===== config.mk =====
export PLATFORM = ihp-sg13g2
export DESIGN_NAME = serial_adder_ctrl
export DESIGN_NICKNAME = d
export VERILOG_FILES = /design/src/rtl/serial_adder_pkg.sv /design/src/rtl/bit_adder_cell.sv /design/src/rtl/serial_adder_ctrl.sv
export SDC_FILE = /design/constraint.sdc
export NUM_CORES = 1
export LEC_CHECK = 0
export ABC_CLOCK_PERIOD_IN_PS = 1000
export BUFFER_PORTS_ARGS = -buffer_cell sg13g2_buf_1
export CORE_AREA = 24 24 136 139
export CTS_BUF_LIST = sg13g2_buf_8
export CTS_CLUSTER_SIZE = 6
export DETAILED_ROUTE_END_ITERATION = 10
export DIE_AREA = 0 0 160 163
export GPL_TIMING_DRIVEN = 0
export SLEW_MARGIN = 25
export SYNTH_ARGS = -nofsm -noshare
export SYNTH_HDL_FRONTEND = slang
export SYNTH_SLANG_ARGS = --single-unit

===== constraint.sdc =====
create_clock -name clk -period 1 [get_ports clk]
set_input_delay 0.2 -clock clk [delete_from_list [all_inputs] [get_ports clk]]
set_output_delay 0.2 -clock clk [all_outputs]
set_load 0.01 [all_outputs]

===== src/rtl/serial_adder_pkg.sv =====
// Shared types for the bit-serial adder controller: FSM state encoding and
// the counter-width helper.
package serial_adder_pkg;

  typedef enum logic [1:0] {
    IDLE = 2'd0,
    RUN  = 2'd1,
    DONE = 2'd2
  } state_e;

  // Bit counter is loaded with WIDTH-1 and counts down to 0, never wrapping.
  function automatic int cnt_w(input int width);
    return (width < 2) ? 1 : $clog2(width);
  endfunction

endpackage


===== src/rtl/bit_adder_cell.sv =====
// One-bit combinational full adder slice, driven once per cycle by the
// serial controller.
module bit_adder_cell (
  input  logic a,
  input  logic b,
  input  logic cin,
  output logic s,
  output logic cout
);

  assign s    = a ^ b ^ cin;
  assign cout = (a & b) | (cin & (a ^ b));

endmodule


===== src/rtl/serial_adder_ctrl.sv =====
// Bit-serial add controller: one full-adder slice iterated LSB-first over WIDTH
// cycles. Define SERIAL_ADDER_SUB_EN to add the sub port (A - B via ~B + 1).
module serial_adder_ctrl
  import serial_adder_pkg::*;
#(
  parameter int WIDTH = 8
) (
  input  logic             clk,
  input  logic             rst_n,
  input  logic             start,
  input  logic [WIDTH-1:0] op_a,
  input  logic [WIDTH-1:0] op_b,
  input  logic             carry_in,
`ifdef SERIAL_ADDER_SUB_EN
  input  logic             sub,
`endif
  output logic             ready,
  output logic             busy,
  output logic             done,
  output logic [WIDTH-1:0] sum,
  output logic             carry_out
);

  localparam int CW = cnt_w(WIDTH);

  state_e           state, state_nxt;
  logic [WIDTH-1:0] a_sr, b_sr, res_sr;
  logic [CW-1:0]    cnt;
  logic             cy;
  logic             s_bit, c_bit;
  logic [WIDTH-1:0] b_load;
  logic             c_load;
  logic [WIDTH-1:0] res_nxt;

`ifdef SERIAL_ADDER_SUB_EN
  // Subtract as A + ~B + 1; carry_out=1 then means no borrow.
  assign b_load = sub ? ~op_b : op_b;
  assign c_load = sub ? 1'b1 : carry_in;
`else
  assign b_load = op_b;
  assign c_load = carry_in;
`endif

  bit_adder_cell u_cell (
    .a    (a_sr[0]),
    .b    (b_sr[0]),
    .cin  (cy),
    .s    (s_bit),
    .cout (c_bit)
  );

  assign res_nxt = {s_bit, res_sr[WIDTH-1:1]};

  always_ff @(posedge clk or negedge rst_n) begin
    if (!rst_n) state <= IDLE;
    else        state <= state_nxt;
  end

  always_comb begin
    state_nxt = state;
    case (state)
      IDLE:    if (start) state_nxt = RUN;
      RUN:     if (cnt == '0) state_nxt = DONE;
      DONE:    state_nxt = IDLE;
      default: state_nxt = IDLE;
    endcase
  end

  always_ff @(posedge clk or negedge rst_n) begin
    if (!rst_n) begin
      a_sr      <= '0;
      b_sr      <= '0;
      res_sr    <= '0;
      cnt       <= '0;
      cy        <= 1'b0;
      sum       <= '0;
      carry_out <= 1'b0;
    end else begin
      case (state)
        IDLE: begin
          if (start) begin
            a_sr <= op_a;
            b_sr <= b_load;
            cy   <= c_load;
            cnt  <= CW'(WIDTH - 1);
          end
        end
        RUN: begin
          a_sr   <= a_sr >> 1;
          b_sr   <= b_sr >> 1;
          res_sr <= res_nxt;
          cy     <= c_bit;
          // Last bit: publish the whole result; outputs hold until the next one.
          if (cnt == '0) begin
            sum       <= res_nxt;
            carry_out <= c_bit;
          end else begin
            cnt <= cnt - 1'b1;
          end
        end
        default: ;
      endcase
    end
  end

  assign ready = (state == IDLE);
  assign busy  = (state == RUN) || (state == DONE);
  assign done  = (state == DONE);

endmodule


Word-level counts from Yosys, hierarchy flattened
Index checks and enable logic that the tools add are counted.
- bits in registers: 39
- output and inout port bits: 12
- add/sub/neg operators: 1
- equality and inequality tests: 5
- mux-type cells: 12
- bitwise logic cells: 5
- reduce and logical (&&, ||, !) cells: 8
- operator list (cell ; count):
    8-bit case mux with 2 select lines ; 2
    8-bit two-way mux ; 2
    3-bit two-way mux ; 2
    2-bit != test, second input constant ; 3
    3-bit case mux with 2 select lines ; 1
    2-bit AND reduction ; 3
    2-bit two-way mux ; 2
    2-bit case mux with 2 select lines ; 1
    3-bit zero test ; 1
    3-bit AND reduction ; 1
    3-bit by 1-bit subtractor with 3-bit output, second input constant ; 1
    1-bit bitwise AND ; 2
    2-bit by 1-bit == test with 1-bit output, second input constant ; 1
    2-bit == test, second input constant ; 1
    2-bit zero test ; 1
    1-bit case mux with 2 select lines ; 1
    2-bit nonzero test ; 1
    1-bit bitwise XOR ; 2
    1-bit logical OR ; 1
    1-bit two-way mux ; 1
    1-bit bitwise OR ; 1

Logic depth before layout (Yosys ltp)
Gate-level depths: netlist (run 1).
- depth after elaboration: 4
- gate-level depth with buffers: 6
- mapped depth without buffers: 4

Cells and area by module
From an unflattened synthesis (run 1), not the netlist that was laid out.
- cells, all modules: 143
- area, all modules: 2964.1 µm²
- modules (own cells, without submodules) (module ; times used ; cells each ; area an instance (µm²)):
    serial_adder_ctrl ; 1 ; 138 ; 2911.5
    bit_adder_cell ; 1 ; 5 ; 52.6

Worst setup path before layout (run 1)
Ideal clock, no wire load.
- path type: register -> register
- from: register state[1]
- to: register a_sr[0]
- setup time: 0.122 ns
- arrival time: 0.761 ns
- required time: 0.878 ns
- slack: 0.118 ns
- stages on the path, launching flop included: 6
- buffers on the path: 2
- cell sequence: dfrbpq_1 > buf_4 > nand2b_1 > buf_4 > mux2_1 > mux2_1
- cells in the longest elaborated chain, start to end: 3
- elaborated cells between the ends (all ways): 6
- those cells by class: 2 x eq/ne; 1 x mux; 3 x reduce/logical
- ends and longest elaborated chain (item ; RTL line ; source):
    start, declared ; serial_adder_ctrl.sv:26 ; state_e state, state_nxt;
    start signal, assigned ; serial_adder_ctrl.sv:56 ; else state <= state_nxt;
    2-bit by 1-bit == test with 1-bit output or 2-bit zero test (tied branches) ; serial_adder_ctrl.sv:79 ; case (state)
    2-bit nonzero test (no source line) or 2-bit != test (tied branches) ; - ;
    2-bit AND reduction (no source line) ; - ;
    end signal, assigned ; serial_adder_ctrl.sv:82 ; a_sr <= op_a;
    end signal, assigned ; serial_adder_ctrl.sv:89 ; a_sr <= a_sr >> 1;
    end, declared ; serial_adder_ctrl.sv:27 ; logic [WIDTH-1:0] a_sr, b_sr, res_sr;
Parallel ways exist; a longest one is shown, timed or not.
A chain may end at the register's enable or synchronous reset.

Worst setup path in the final report (run 1)
- from: register state[1]
- to: register sum[5]
- cells in the longest elaborated chain, start to end: 2
- ends and longest elaborated chain (item ; RTL line ; source):
    2-bit by 1-bit == test with 1-bit output ; serial_adder_ctrl.sv:79 ;
    2-bit AND reduction (no source line) ; - ;
    end signal, assigned ; serial_adder_ctrl.sv:95 ; sum <= res_nxt;
    end, declared ; serial_adder_ctrl.sv:20 ; output logic [WIDTH-1:0] sum,
Every way passes these cells.

==> summary.md, run 1 <==
| Metric | Value |
|---|---|
| CTS tree | `done` |
| Setup slack after layout | `around 0.0022 ns` |
| Metal4 routed WL | `26 µm` |
| Dominant cells by area after synthesis | `dfrbpq_1, mux2_1, o21ai_1` |
| Initial antenna violation count | `0` |
| Clock-pin slew on the worst setup and hold paths | `approximately 0.03 ns` |
| Yosys top cell area share | `between 60% and 70%` |
| Gr ovfl total | `0` |
| Vias per inst | `between 5 and 6` |
| Initial Util | `between 20% and 30%` |
| Yosys top cell by area | `dfrbpq_1` |
| DPL Wire Length | `between 4000 and 5000 µm` |
| Drt first pass iters | `4` |
| Chip Width | `approximately 160 µm` |
| IO buf count | `31` |
| Drc violations | `0` |
| Fin nets | `213` |
| Final setup fails | `0` |
| Crit Path Category | `reg -> reg` |
| Worst rel slew slack | `86.3%` |
| Leakage | `between 500 and 600 nW` |
| # fillers | `~790` |
| Startpoint types | `flip-flop` |
| Crit end category | `flip-flop` |
| Synth cell count leaders | `dfrbpq_1, mux2_1, o21ai_1` |
| Placed cell count | `approximately 170` |
| Worst skew pair latency | `between 0.15 and 0.2 ns` |
| Vias in the first global route | `approximately 1300` |
| Worst r2r dst | `sum[5]` |
| Routed vias | `around 1100` |
| Total track usage | `under 10%` |
| Crit-path max FO | `6` |
| Worst R2R Path Depth | `6` |
| CTS H-tree lvls | `3` |
| Post-synthesis register bit count | `38` |
| Non-Filler Instances | `slightly below 200` |
| Period utilization | `99.8%` |
| Synth Cell Area | `3070 µm²` |
| Worst min-delay path class | `in -> reg` |
| CTS max path bufs | `2` |
| First-pass GRT wire length | `between 8000 and 9000 µm` |
| Dpl ws | `-0.378 ns` |
| Max Slew Vio Count | `0` |
| Worst Tran Pin Value | `about 0.34 ns` |
| Maxcap violations | `0` |
| Yosys warnings | `1` |
| Root buf cell | `buf_8` |
| Cells after synthesis | `130` |
| Top FF cell, synth | `dfrbpq_1` |
| Post-layout minimum cycle time | `between 0.9 and 1 ns` |
| Cell Rows | `29` |
| Mapped Avg Cell Area | `between 20 and 25 µm²` |
| Power after layout | `about 0.0067 W` |
| Core Area | `about 12000 µm²` |
| WL Metal3 | `2890 µm` |
| Iteration-0 DRC Markers | `48` |
| Die ar. | `26100 µm²` |
| Pins over their fanout limit | `0` |
| Sink Count | `38` |
| Final Util | `a little under a third` |
| Wire per inst | `29.5 µm` |
| Share of post-route cells with drive strength above 1 | `between 10% and 20%` |
| WP data required | `roughly 1.1 ns` |
| Hold Fails Final Rpt | `0` |
| Largest net degree at the start of global routing | `9` |
| Fmax | `around 1000 MHz` |
| Sequential area share after synthesis | `between 60% and 70%` |
| Num ports | `32` |
| Mapped Nets | `150` |
| GPL Wtd Cong | `roughly 0.49` |
| TNS Setup | `0 ns` |
| Critical R2R Launch | `state[1]` |
| Clock Skews | `around 0.0018 ns` |
| # Taps | `0` |
| RSZ-0062 raised after global routing | `true` |
| Worst vdd ir | `~16 mV` |
| Worst path arrival time | `between 1 and 1.5 ns` |
| Metal2 Routed Length | `about 2800 µm` |
| Post-DRT Antenna Nets | `0` |
| Worst hold path depth | `3` |
| R2R Setup Slk | `about 0.0022 ns` |
| Inserted Diodes | `0` |
| HP Start | `op_b[7]` |
| Chip height | `163 µm` |
| Area grow syn2layout | `25.7%` |
| Status | `complete, no violations` |
| Min-Delay Endpoint | `b_sr[7]` |
| Pwr Density | `1730 nW/µm²` |
| WL final | `5690 µm` |
| Synth unique cells | `20` |
| CTS Buf Count | `9` |
-- logic make-up (layout without fill, tap and decap cells) --
logic type	count (synthesis)	after routing	synth area share (%)
AOI/OAI and AO/OA	22	22	6.85
xor gates and xnor gates	2	2	0.946
buffers and inverters	10	73	3.19
DFF	38	38	60.6
muxes	38	38	22.5
and+or+nand+nor	20	20	5.91
-- through the flow --
stage | instance area (µm²) | hold WS [ns]
finish | 3860 | 0.202
floorplan | 3070 | 0.269
global placement | 3290 | 0.283
global route | 3860 | 0.194
detailed placement | 3380 | 0.288
CTS | 3830 | 0.191
-- registers in the layout, indices dropped and copies added, names as in the netlist --
name	flops
state	2
b_sr	8
a_sr	8
cnt	3
cy	1
sum	8
res_sr	7
carry_out	1
-- metal layers --
metal / track usage, % / vias up / part of all wire [%]
Metal1: - / 625 / -
Metal2: 6.73 / 509 / 49
Metal3: 5.81 / 4 / 51
Metal4: 0 / 0 / 0.46
Metal5: 0 / - / 0
-- worst max path at each step --
stage / slack (ns) / endpoint / cells after the start / startpoint
finish: 0.002 / sum[5] / 6 / state[1]
global route: -0.04 / sum[5] / 6 / state[1]
CTS: -0.05 / sum[5] / 7 / state[1]
detailed placement: -0.38 / b_sr[6] / 7 / state[1]
global placement: -0.37 / sum[0] / 1 / rst_n
floorplan: 0.12 / a_sr[0] / 5 / state[1]
-- final cells by class --
type	count	area, µm²	area share [%]
flip-flops and latches	38	1870	48.3
multi-input cells	82	1130	29.2
repair buffers	53	528	13.7
clock buffers	9	212	5.50
plain buffers	6	87.1	2.26
inverters	3	29.0	0.752
clock inverters	2	10.9	0.282
-- report_power, final --
group          internal (W)  switching [W]
Clock              0.000665       0.000394
Sequential          0.00308       0.000284
Combinational       0.00143       0.000814
-- layout by cell type, fill, tap and decap left out, drive strengths merged --
master	synthesis	routed
or3	1	1
a21oi	2	2
nand2b	5	5
dfrbpq	38	38
o21ai	14	14
inv	3	5
nor3	2	2
a22oi	6	6
xnor2	2	2
mux2	38	38
nand3b	1	1
buf	7	68
nand2	2	2
nor2	5	5
and2	1	1
nor2b	3	3
-- worst max-delay path: stages, from the launching register on --
cell and delay (ns):
dfrbpq_2 0.21, nand2b_2 0.13, buf_2 0.09, nand3b_1 0.13, buf_8 0.12, buf_8 0.08
mux2_1 0.12
-- what timing repair did --
action | CTS | global route
endpoints found under the setup margin | 32 | 26
setup buffers | 11 | 0
pin swaps | 1 | 1
gates cloned | 0 | 0
resized for setup | 24 | 9
hold buffers | 0 | 0
Note: power is estimated with default switching activity, not from simulation.
==> run 2: changes to the inputs <==
--- a/config.mk
+++ b/config.mk
@@ -7,13 +7,13 @@
 export LEC_CHECK = 0
 export ABC_CLOCK_PERIOD_IN_PS = 1000
 export BUFFER_PORTS_ARGS = -buffer_cell sg13g2_buf_1
-export CORE_AREA = 24 24 136 139
+export CORE_AREA = 24 24 100 103
 export CTS_BUF_LIST = sg13g2_buf_8
 export CTS_CLUSTER_SIZE = 6
 export DETAILED_ROUTE_END_ITERATION = 10
-export DIE_AREA = 0 0 160 163
+export DIE_AREA = 0 0 124 127
 export GPL_TIMING_DRIVEN = 0
-export SLEW_MARGIN = 25
+export PLACE_DENSITY = 0.79
 export SYNTH_ARGS = -nofsm -noshare
 export SYNTH_HDL_FRONTEND = slang
 export SYNTH_SLANG_ARGS = --single-unit
==> constraint.sdc (replaced) <==
create_clock -name clk -period 1 [get_ports clk]
set_input_delay 0.2 -clock clk [delete_from_list [all_inputs] [get_ports clk]]
set_output_delay 0.2 -clock clk [all_outputs]
set_load 0.1 [all_outputs]
==> run 2 against run 1 <==
Sequential power is essentially flat; fmax shrank 0.13%; clock-buffer cell count is the same; utilization grew 36 points; total power grew 11%.
==> summary.md, run 2 (same netlist as run 1, synthesis figures left out) <==
| Metric | Value |
|---|---|
| Status | `complete, no violations` |
| Worst path arrival time | `0.80 ns (-0.25 ns)` |
| Metal4 routed WL | `68 µm (+160%)` |
| Leakage | `147 nW (-73%)` |
| # fillers | `270 (-66%)` |
| First-pass GRT wire length | `8650 µm (-0.90%)` |
| Startpoint types | `flip-flop` |
| Dpl ws | `-0.465 ns (-0.0872 ns)` |
| Clock-pin slew on the worst setup and hold paths | `0.03 ns (about the same)` |
| Part of the power in registers | `45.8% (-4.7 points)` |
| Crit-path max FO | `6 (unchanged)` |
| Minimum hold slack | `0.205 ns (+0.00326 ns)` |
| Worst vdd ir | `13.8 mV (-15%)` |
| Routed vias | `1199 (+5.4%)` |
| Gr ovfl total | `0 (unchanged)` |
| Total track usage | `5.15% (+2.0 points)` |
| Inserted Diodes | `0 (unchanged)` |
| WL final | `5450 µm (-4.2%)` |
| Metal2 Routed Length | `2930 µm (+5.5%)` |
| Post-DRT Antenna Nets | `0 (unchanged)` |
| Leading registers by flop count | `a_sr: 8 flops, b_sr: 8 flops, sum: 8 flops` |
| Clk pwr share | `14.2% (-1.7 points)` |
| CTS max path bufs | `2 (unchanged)` |
| Final Util | `67.0% (+36 points)` |
| Min-Delay Endpoint | `b_sr[7]` |
| Crit path max-delay cell type | `dfrbpq_2` |
| Fmax | `1000 MHz (-0.13%)` |
| TNS Setup | `0 ns (unchanged)` |
| Worst skew pair latency | `0.17 ns (about the same)` |
| Post-layout minimum cycle time | `0.999 ns (+0.00128 ns)` |
| Die ar. | `15700 µm² (-40%)` |
| Worst R2R Path Depth | `6 (unchanged)` |
| Worst Tran Pin Value | `0.427 ns (+0.0847 ns)` |
| HP Start | `op_b[7]` |
| Net Sw Frac | `30.5% (+8.2 points)` |
| Worst setup path startpoint | `state[0]` |
| WL Metal3 | `2450 µm (-15%)` |
| Buf/Inv on CP | `3 (unchanged)` |
| DPL Wire Length | `3920 µm (-5.8%)` |
| WP data required | `0.80 ns (-0.25 ns)` |
| Clock Skews | `0.00215 ns (+0.000345 ns)` |
| Most common cell after layout, fill and taps aside | `buf_1` |
| Comb power frac | `40.0% (+6.4 points)` |
| RSZ-0062 raised after global routing | `true` |
| Critical R2R Launch | `state[1]` |
| Pint | `0.00512 W (-0.99%)` |
| Initial Util | `53.5% (+29 points)` |
| Sink Count | `38 (unchanged)` |
| Worst-path cell chain | `buf_8, buf_16, nor2b_2, nand2b_1, buf_8` |
| Core Area | `5730 µm² (-53%)` |
| Max Slew Vio Count | `0 (unchanged)` |
| Vias in the first global route | `1260 (-2.7%)` |
| Critical path's largest stage delay | `0.21 ns (about the same)` |
| Initial antenna violation count | `0 (unchanged)` |
| Hold Fails Final Rpt | `0 (unchanged)` |
| Crit Path Category | `reg -> out` |
| Drt first pass iters | `4 (unchanged)` |
| Pins over their fanout limit | `0 (unchanged)` |
| Worst hold path depth | `3 (unchanged)` |
| Vias per inst | `6.18 (+4.8%)` |
| Root buf cell | `buf_8` |
| Drc violations | `0 (unchanged)` |
| Worst rel slew slack | `83.0% (-3.4 points)` |
| Area grow syn2layout | `25.2%` |
| Largest net degree at the start of global routing | `9 (unchanged)` |
| IO buf count | `31 (unchanged)` |
| Iteration-0 DRC Markers | `67 (+40%)` |
| Maxcap violations | `0 (unchanged)` |
| GPL Wtd Cong | `0.518 (+5.2%)` |
| CTS H-tree lvls | `3 (unchanged)` |
| Most used cell, CP | `buf_8` |
| Wire per inst | `28.1 µm (-4.7%)` |
| Worst r2r dst | `sum[0]` |
| CTS tree | `done` |
| Chip Width | `124 µm (-23%)` |
| Crit end category | `output port` |
| Num ports | `32 (unchanged)` |
| Fin nets | `214 (+0.47%)` |
| Share of post-route cells with drive strength above 1 | `15.5% (-2.2 points)` |
| # Taps | `0 (unchanged)` |
| Final setup fails | `0 (unchanged)` |
| CTS Buf Count | `9 (unchanged)` |
| Sw Pwr | `0.00225 W (+51%)` |
| Period utilization | `99.9% (+0.13 points)` |
| Commonest non-fill, non-tap cells in the layout | `buf_1, mux2_1, dfrbpq_1` |
| Delay-heaviest family, CP | `buffers and inverters` |
| R2R Setup Slk | `0.04 ns (+0.04 ns)` |
| Cell Rows | `20 (-31%)` |
| Setup slack after layout | `0.000891 ns (-0.00128 ns)` |
| Worst min-delay path class | `in -> reg` |
| Pwr Density | `1920 nW/µm² (+11%)` |
| Chip height | `127 µm (-22%)` |
==> run 2: metrics by stage <==
stage	instance area (µm²)	total power, W	cells
floorplan	3090	0.00545	130
global placement	3310	0.00584	161
detailed placement	3400	0.00597	173
CTS	3850	0.00745	193
global route	3840	0.00773	194
finish	3840	0.00738	194
==> run 2: layout make-up <==
cell class / instances / area (µm²) / area share [%]
Clock inverter: 2 / 10.9 / 0.283
Clock buffer: 9 / 212 / 5.52
Sequential cell: 38 / 1870 / 48.5
Buffer: 6 / 92.5 / 2.41
Timing Repair Buffer: 54 / 519 / 13.5
Inverter: 3 / 21.8 / 0.567
Multi-Input combinational cell: 82 / 1120 / 29.2
==> run 2: worst min-delay path: cells and delay by family <==
kind	cells	cell delay, ns
buffers and inverters	1	0.05
AOI/OAI and AO/OA	1	0.05
and+or+nand+nor	1	0.04
==> run 2: repair_timing <==
item / 4_1_cts / 5_1_grt
hold buffers: 0 / 0
pin swaps: 0 / 1
endpoints found under the setup margin: 31 / 26
setup buffers: 10 / 3
gates resized for setup: 30 / 4
==> run 2: routing by layer <==
| layer | part of all wire (%) | vias up | GRT usage, % |
|---|---|---|---|
| Metal1 | - | 621 | - |
| Metal2 | 54 | 565 | 13.5 |
| Metal3 | 45 | 13 | 7.77 |
| Metal4 | 1.2 | 0 | 0.0901 |
| Metal5 | 0 | - | 0 |
==> run 2: power groups by stage <==
stage | clock, W | combinational [W] | sequential [W]
after floorplan | 0 | 0.00156 | 0.00389
after global placement | 0 | 0.00249 | 0.00335
after detailed placement | 0 | 0.00258 | 0.00338
after CTS | 0.00107 | 0.00301 | 0.00338
after global routing | 0.00114 | 0.00315 | 0.00344
final | 0.00105 | 0.00295 | 0.00338
==> run 2: worst max-delay path by stage <==
stage	to	slack (ns)	depth (start not counted)
detailed placement	busy	-0.47	7
global route	busy	-0.06	5
floorplan	busy	-0.26	3
global placement	b_sr[2]	-0.32	1
finish	busy	0.0009	5
CTS	busy	-0.08	6
==> run 3: changes to the inputs <==
--- a/config.mk
+++ b/config.mk
@@ -5,15 +5,16 @@
 export SDC_FILE = /design/constraint.sdc
 export NUM_CORES = 1
 export LEC_CHECK = 0
-export ABC_CLOCK_PERIOD_IN_PS = 1000
 export BUFFER_PORTS_ARGS = -buffer_cell sg13g2_buf_1
-export CORE_AREA = 24 24 100 103
+export CELL_PAD_IN_SITES_DETAIL_PLACEMENT = 0
+export CELL_PAD_IN_SITES_GLOBAL_PLACEMENT = 1
+export CORE_AREA = 24 24 106 109
 export CTS_BUF_LIST = sg13g2_buf_8
 export CTS_CLUSTER_SIZE = 6
 export DETAILED_ROUTE_END_ITERATION = 10
-export DIE_AREA = 0 0 124 127
+export DIE_AREA = 0 0 130 133
 export GPL_TIMING_DRIVEN = 0
-export PLACE_DENSITY = 0.79
+export PLACE_DENSITY_LB_ADDON = 0.1
 export SYNTH_ARGS = -nofsm -noshare
 export SYNTH_HDL_FRONTEND = slang
 export SYNTH_SLANG_ARGS = --single-unit
==> run 3 against run 2 <==
Clock-buffer cell count did not move; via count fell by 6.3%; register-to-register slack got worse by 0.04 ns; final area rose by 1.1%; global-route usage fell by 0.56 points; sequential share of layout area fell by 0.54 points; hold slack got worse by 0.0011 ns; first-iteration DRC count rose by 15%; combinational power rose by 4%; final cell count rose by 0.52%; wire length fell by 0.68%.
==> summary.md, run 3 (same netlist as run 1, synthesis figures left out) <==
| Metric | Value |
|---|---|
| Post-layout minimum cycle time | `0.999 ns (-0.000418 ns)` |
| GPL Wtd Cong | `0.483 (-6.8%)` |
| Die ar. | `17300 µm² (+9.8%)` |
| Worst vdd ir | `13.0 mV (-5.6%)` |
| Crit Path Category | `reg -> reg` |
| Share of post-route cells with drive strength above 1 | `14.9% (-0.59 points)` |
| Leakage | `188 nW (+27%)` |
| WL Metal3 | `2430 µm (-0.77%)` |
| Chip Width | `130 µm (+4.8%)` |
| Final setup fails | `0 (unchanged)` |
| Maxcap violations | `0 (unchanged)` |
| Worst rel slew slack | `83.1% (+0.16 points)` |
| Iteration-0 DRC Markers | `77 (+15%)` |
| Wire per inst | `27.8 µm (-1.2%)` |
| Hold Fails Final Rpt | `0 (unchanged)` |
| Chip height | `133 µm (+4.7%)` |
| Status | `complete, no violations` |
| Post-DRT Antenna Nets | `0 (unchanged)` |
| Worst skew pair latency | `0.17 ns (about the same)` |
| Num ports | `32 (unchanged)` |
| Placed cell areas | `3400 µm² (unchanged)` |
| Core Area | `6480 µm² (+13%)` |
| CTS tree | `done` |
| WL final | `5410 µm (-0.68%)` |
| Commonest non-fill, non-tap cells in the layout | `buf_1, mux2_1, dfrbpq_1` |
| Routed vias | `1124 (-6.3%)` |
| Sink Count | `38 (unchanged)` |
| Inserted Diodes | `0 (unchanged)` |
| WP data required | `1.05 ns (+0.25 ns)` |
| Gr ovfl total | `0 (unchanged)` |
| Pwr Density | `1920 nW/µm² (+0.24%)` |
| Total track usage | `4.58% (-0.56 points)` |
| CTS max path bufs | `2 (unchanged)` |
| # Taps | `0 (unchanged)` |
| Reg area | `1870 µm² (unchanged)` |
| CP endpoint | `sum[2]` |
| Metal2 Routed Length | `2980 µm (+1.6%)` |
| Most common cell after layout, fill and taps aside | `buf_1` |
| Worst path arrival time | `1.05 ns (+0.25 ns)` |
| Leading registers by flop count | `a_sr: 8 flops, b_sr: 8 flops, sum: 8 flops` |
| Period utilization | `99.9% (about the same)` |
| Fin nets | `215 (+0.47%)` |
| Clock-pin slew on the worst setup and hold paths | `0.03 ns (about the same)` |
| First-pass GRT wire length | `8580 µm (-0.91%)` |
| Worst min-delay path class | `in -> reg` |
| IO buf count | `31 (unchanged)` |
| Crit end category | `flip-flop` |
| Initial Util | `47.4% (-6.1 points)` |
| Metal4 routed WL | `2 µm (-97%)` |
| Crit-path max FO | `6 (unchanged)` |
| Max Slew Vio Count | `0 (unchanged)` |
| Root buf cell | `buf_8` |
| Worst Tran Pin Value | `0.423 ns (-0.00402 ns)` |
| CTS H-tree lvls | `3 (unchanged)` |
| Startpoint types | `flip-flop` |
| Worst setup path startpoint | `state[1]` |
| Post-Layout Inst Area | `3890 µm² (+1.1%)` |
| Multi-input gate area | `1120 µm² (-0.32%)` |
| # fillers | `351 (+30%)` |
| Worst r2r dst | `sum[2]` |
| Top routing layer used | `Metal4` |
| R2R Setup Slk | `0.001 ns (-0.04 ns)` |
| Clock Skews | `0.00230 ns (+0.000151 ns)` |
| Vias per inst | `5.76 (-6.7%)` |
| Worst R2R Path Depth | `6 (unchanged)` |
| Initial antenna violation count | `0 (unchanged)` |
| Pins over their fanout limit | `0 (unchanged)` |
| Vias in the first global route | `1308 (+3.8%)` |
| Largest net degree at the start of global routing | `9 (unchanged)` |
| Drt first pass iters | `4 (unchanged)` |
| RSZ-0062 raised after global routing | `true` |
| Fmax | `1000 MHz (about the same)` |
| Area grow syn2layout | `26.6%` |
| Cell Rows | `21 (+5.0%)` |
| Critical R2R Launch | `state[1]` |
| Drc violations | `0 (unchanged)` |
| DPL Wire Length | `3990 µm (+1.8%)` |
| CTS Buf Count | `9 (unchanged)` |
| TNS Setup | `0 ns (unchanged)` |
-- run 3: changes by cell type in the layout (fill, tap and decap cells not counted) --
cell     change
nor2b_1      +1
inv_4        -1
inv_8        +1
buf_8        +3
nor2b_2      -1
buf_4        -2
buf_1        +1
buf_2        -1
-- run 3: worst max-delay path, stage by stage, from the launching register on --
cell      delay, ns
dfrbpq_2       0.20
nand2b_2       0.14
buf_8          0.09
nand3b_1       0.13
buf_8          0.12
buf_1          0.07
mux2_1         0.13
-- run 3: final cells by class --
| class | count | share of cell area, % |
|---|---|---|
| buffer | 5 | 2.38 |
| clock buffer | 9 | 5.46 |
| inverter | 3 | 0.747 |
| timing repair buffer | 56 | 14.4 |
| multi-input combinational | 82 | 28.8 |
| clock inverter | 2 | 0.280 |
| sequential | 38 | 48.0 |
-- run 3: per-layer routing --
layer   global-route usage, %  vias to the layer above
Metal1                      -                      625
Metal2                   11.3                      497
Metal3                   7.51                        2
Metal4                      0                        0
Metal5                      0                        -
-- run 3: timing repair --
action	4_1_cts	5_1_grt
endpoints found under the setup margin	34	29
setup buffers	7	8
pin swaps	0	1
gates resized for setup	28	12
hold buffers	0	0
cloned	0	0
-- run 3: how the worst min path moves through the flow --
stage,startpoint,endpoint,slack [ns],cells past startpoint
after floorplan,b_sr[7],b_sr[7],0.27,2
after global placement,b_sr[7],b_sr[7],0.28,2
after detailed placement,a_sr[3],a_sr[3],0.29,2
after CTS,op_b[7],b_sr[7],0.20,3
after global routing,op_b[7],b_sr[7],0.20,3
final,op_b[7],b_sr[7],0.20,3
-- run 3: where the power goes --
part	total (W)	internal (W)	switching [W]
clock	0.00105	0.000665	0.000389
combinational	0.00306	0.00147	0.00159
sequential	0.00337	0.00308	0.000284
-- run 3: per-stage QoR --
stage          utilization (%)  hold WS, ns  setup slack [ns]  instances  power (W)
2_1_floorplan                -        0.269            -0.262        130    0.00545
3_3_place_gp              51.2        0.281            -0.350        161    0.00586
3_5_place_dp              52.5        0.288            -0.487        173    0.00597
4_1_cts                   59.1        0.196           -0.0999        190    0.00748
5_1_grt                   60.0        0.199           -0.0540        195    0.00786
6_report                  60.0        0.204           0.00131        195    0.00748
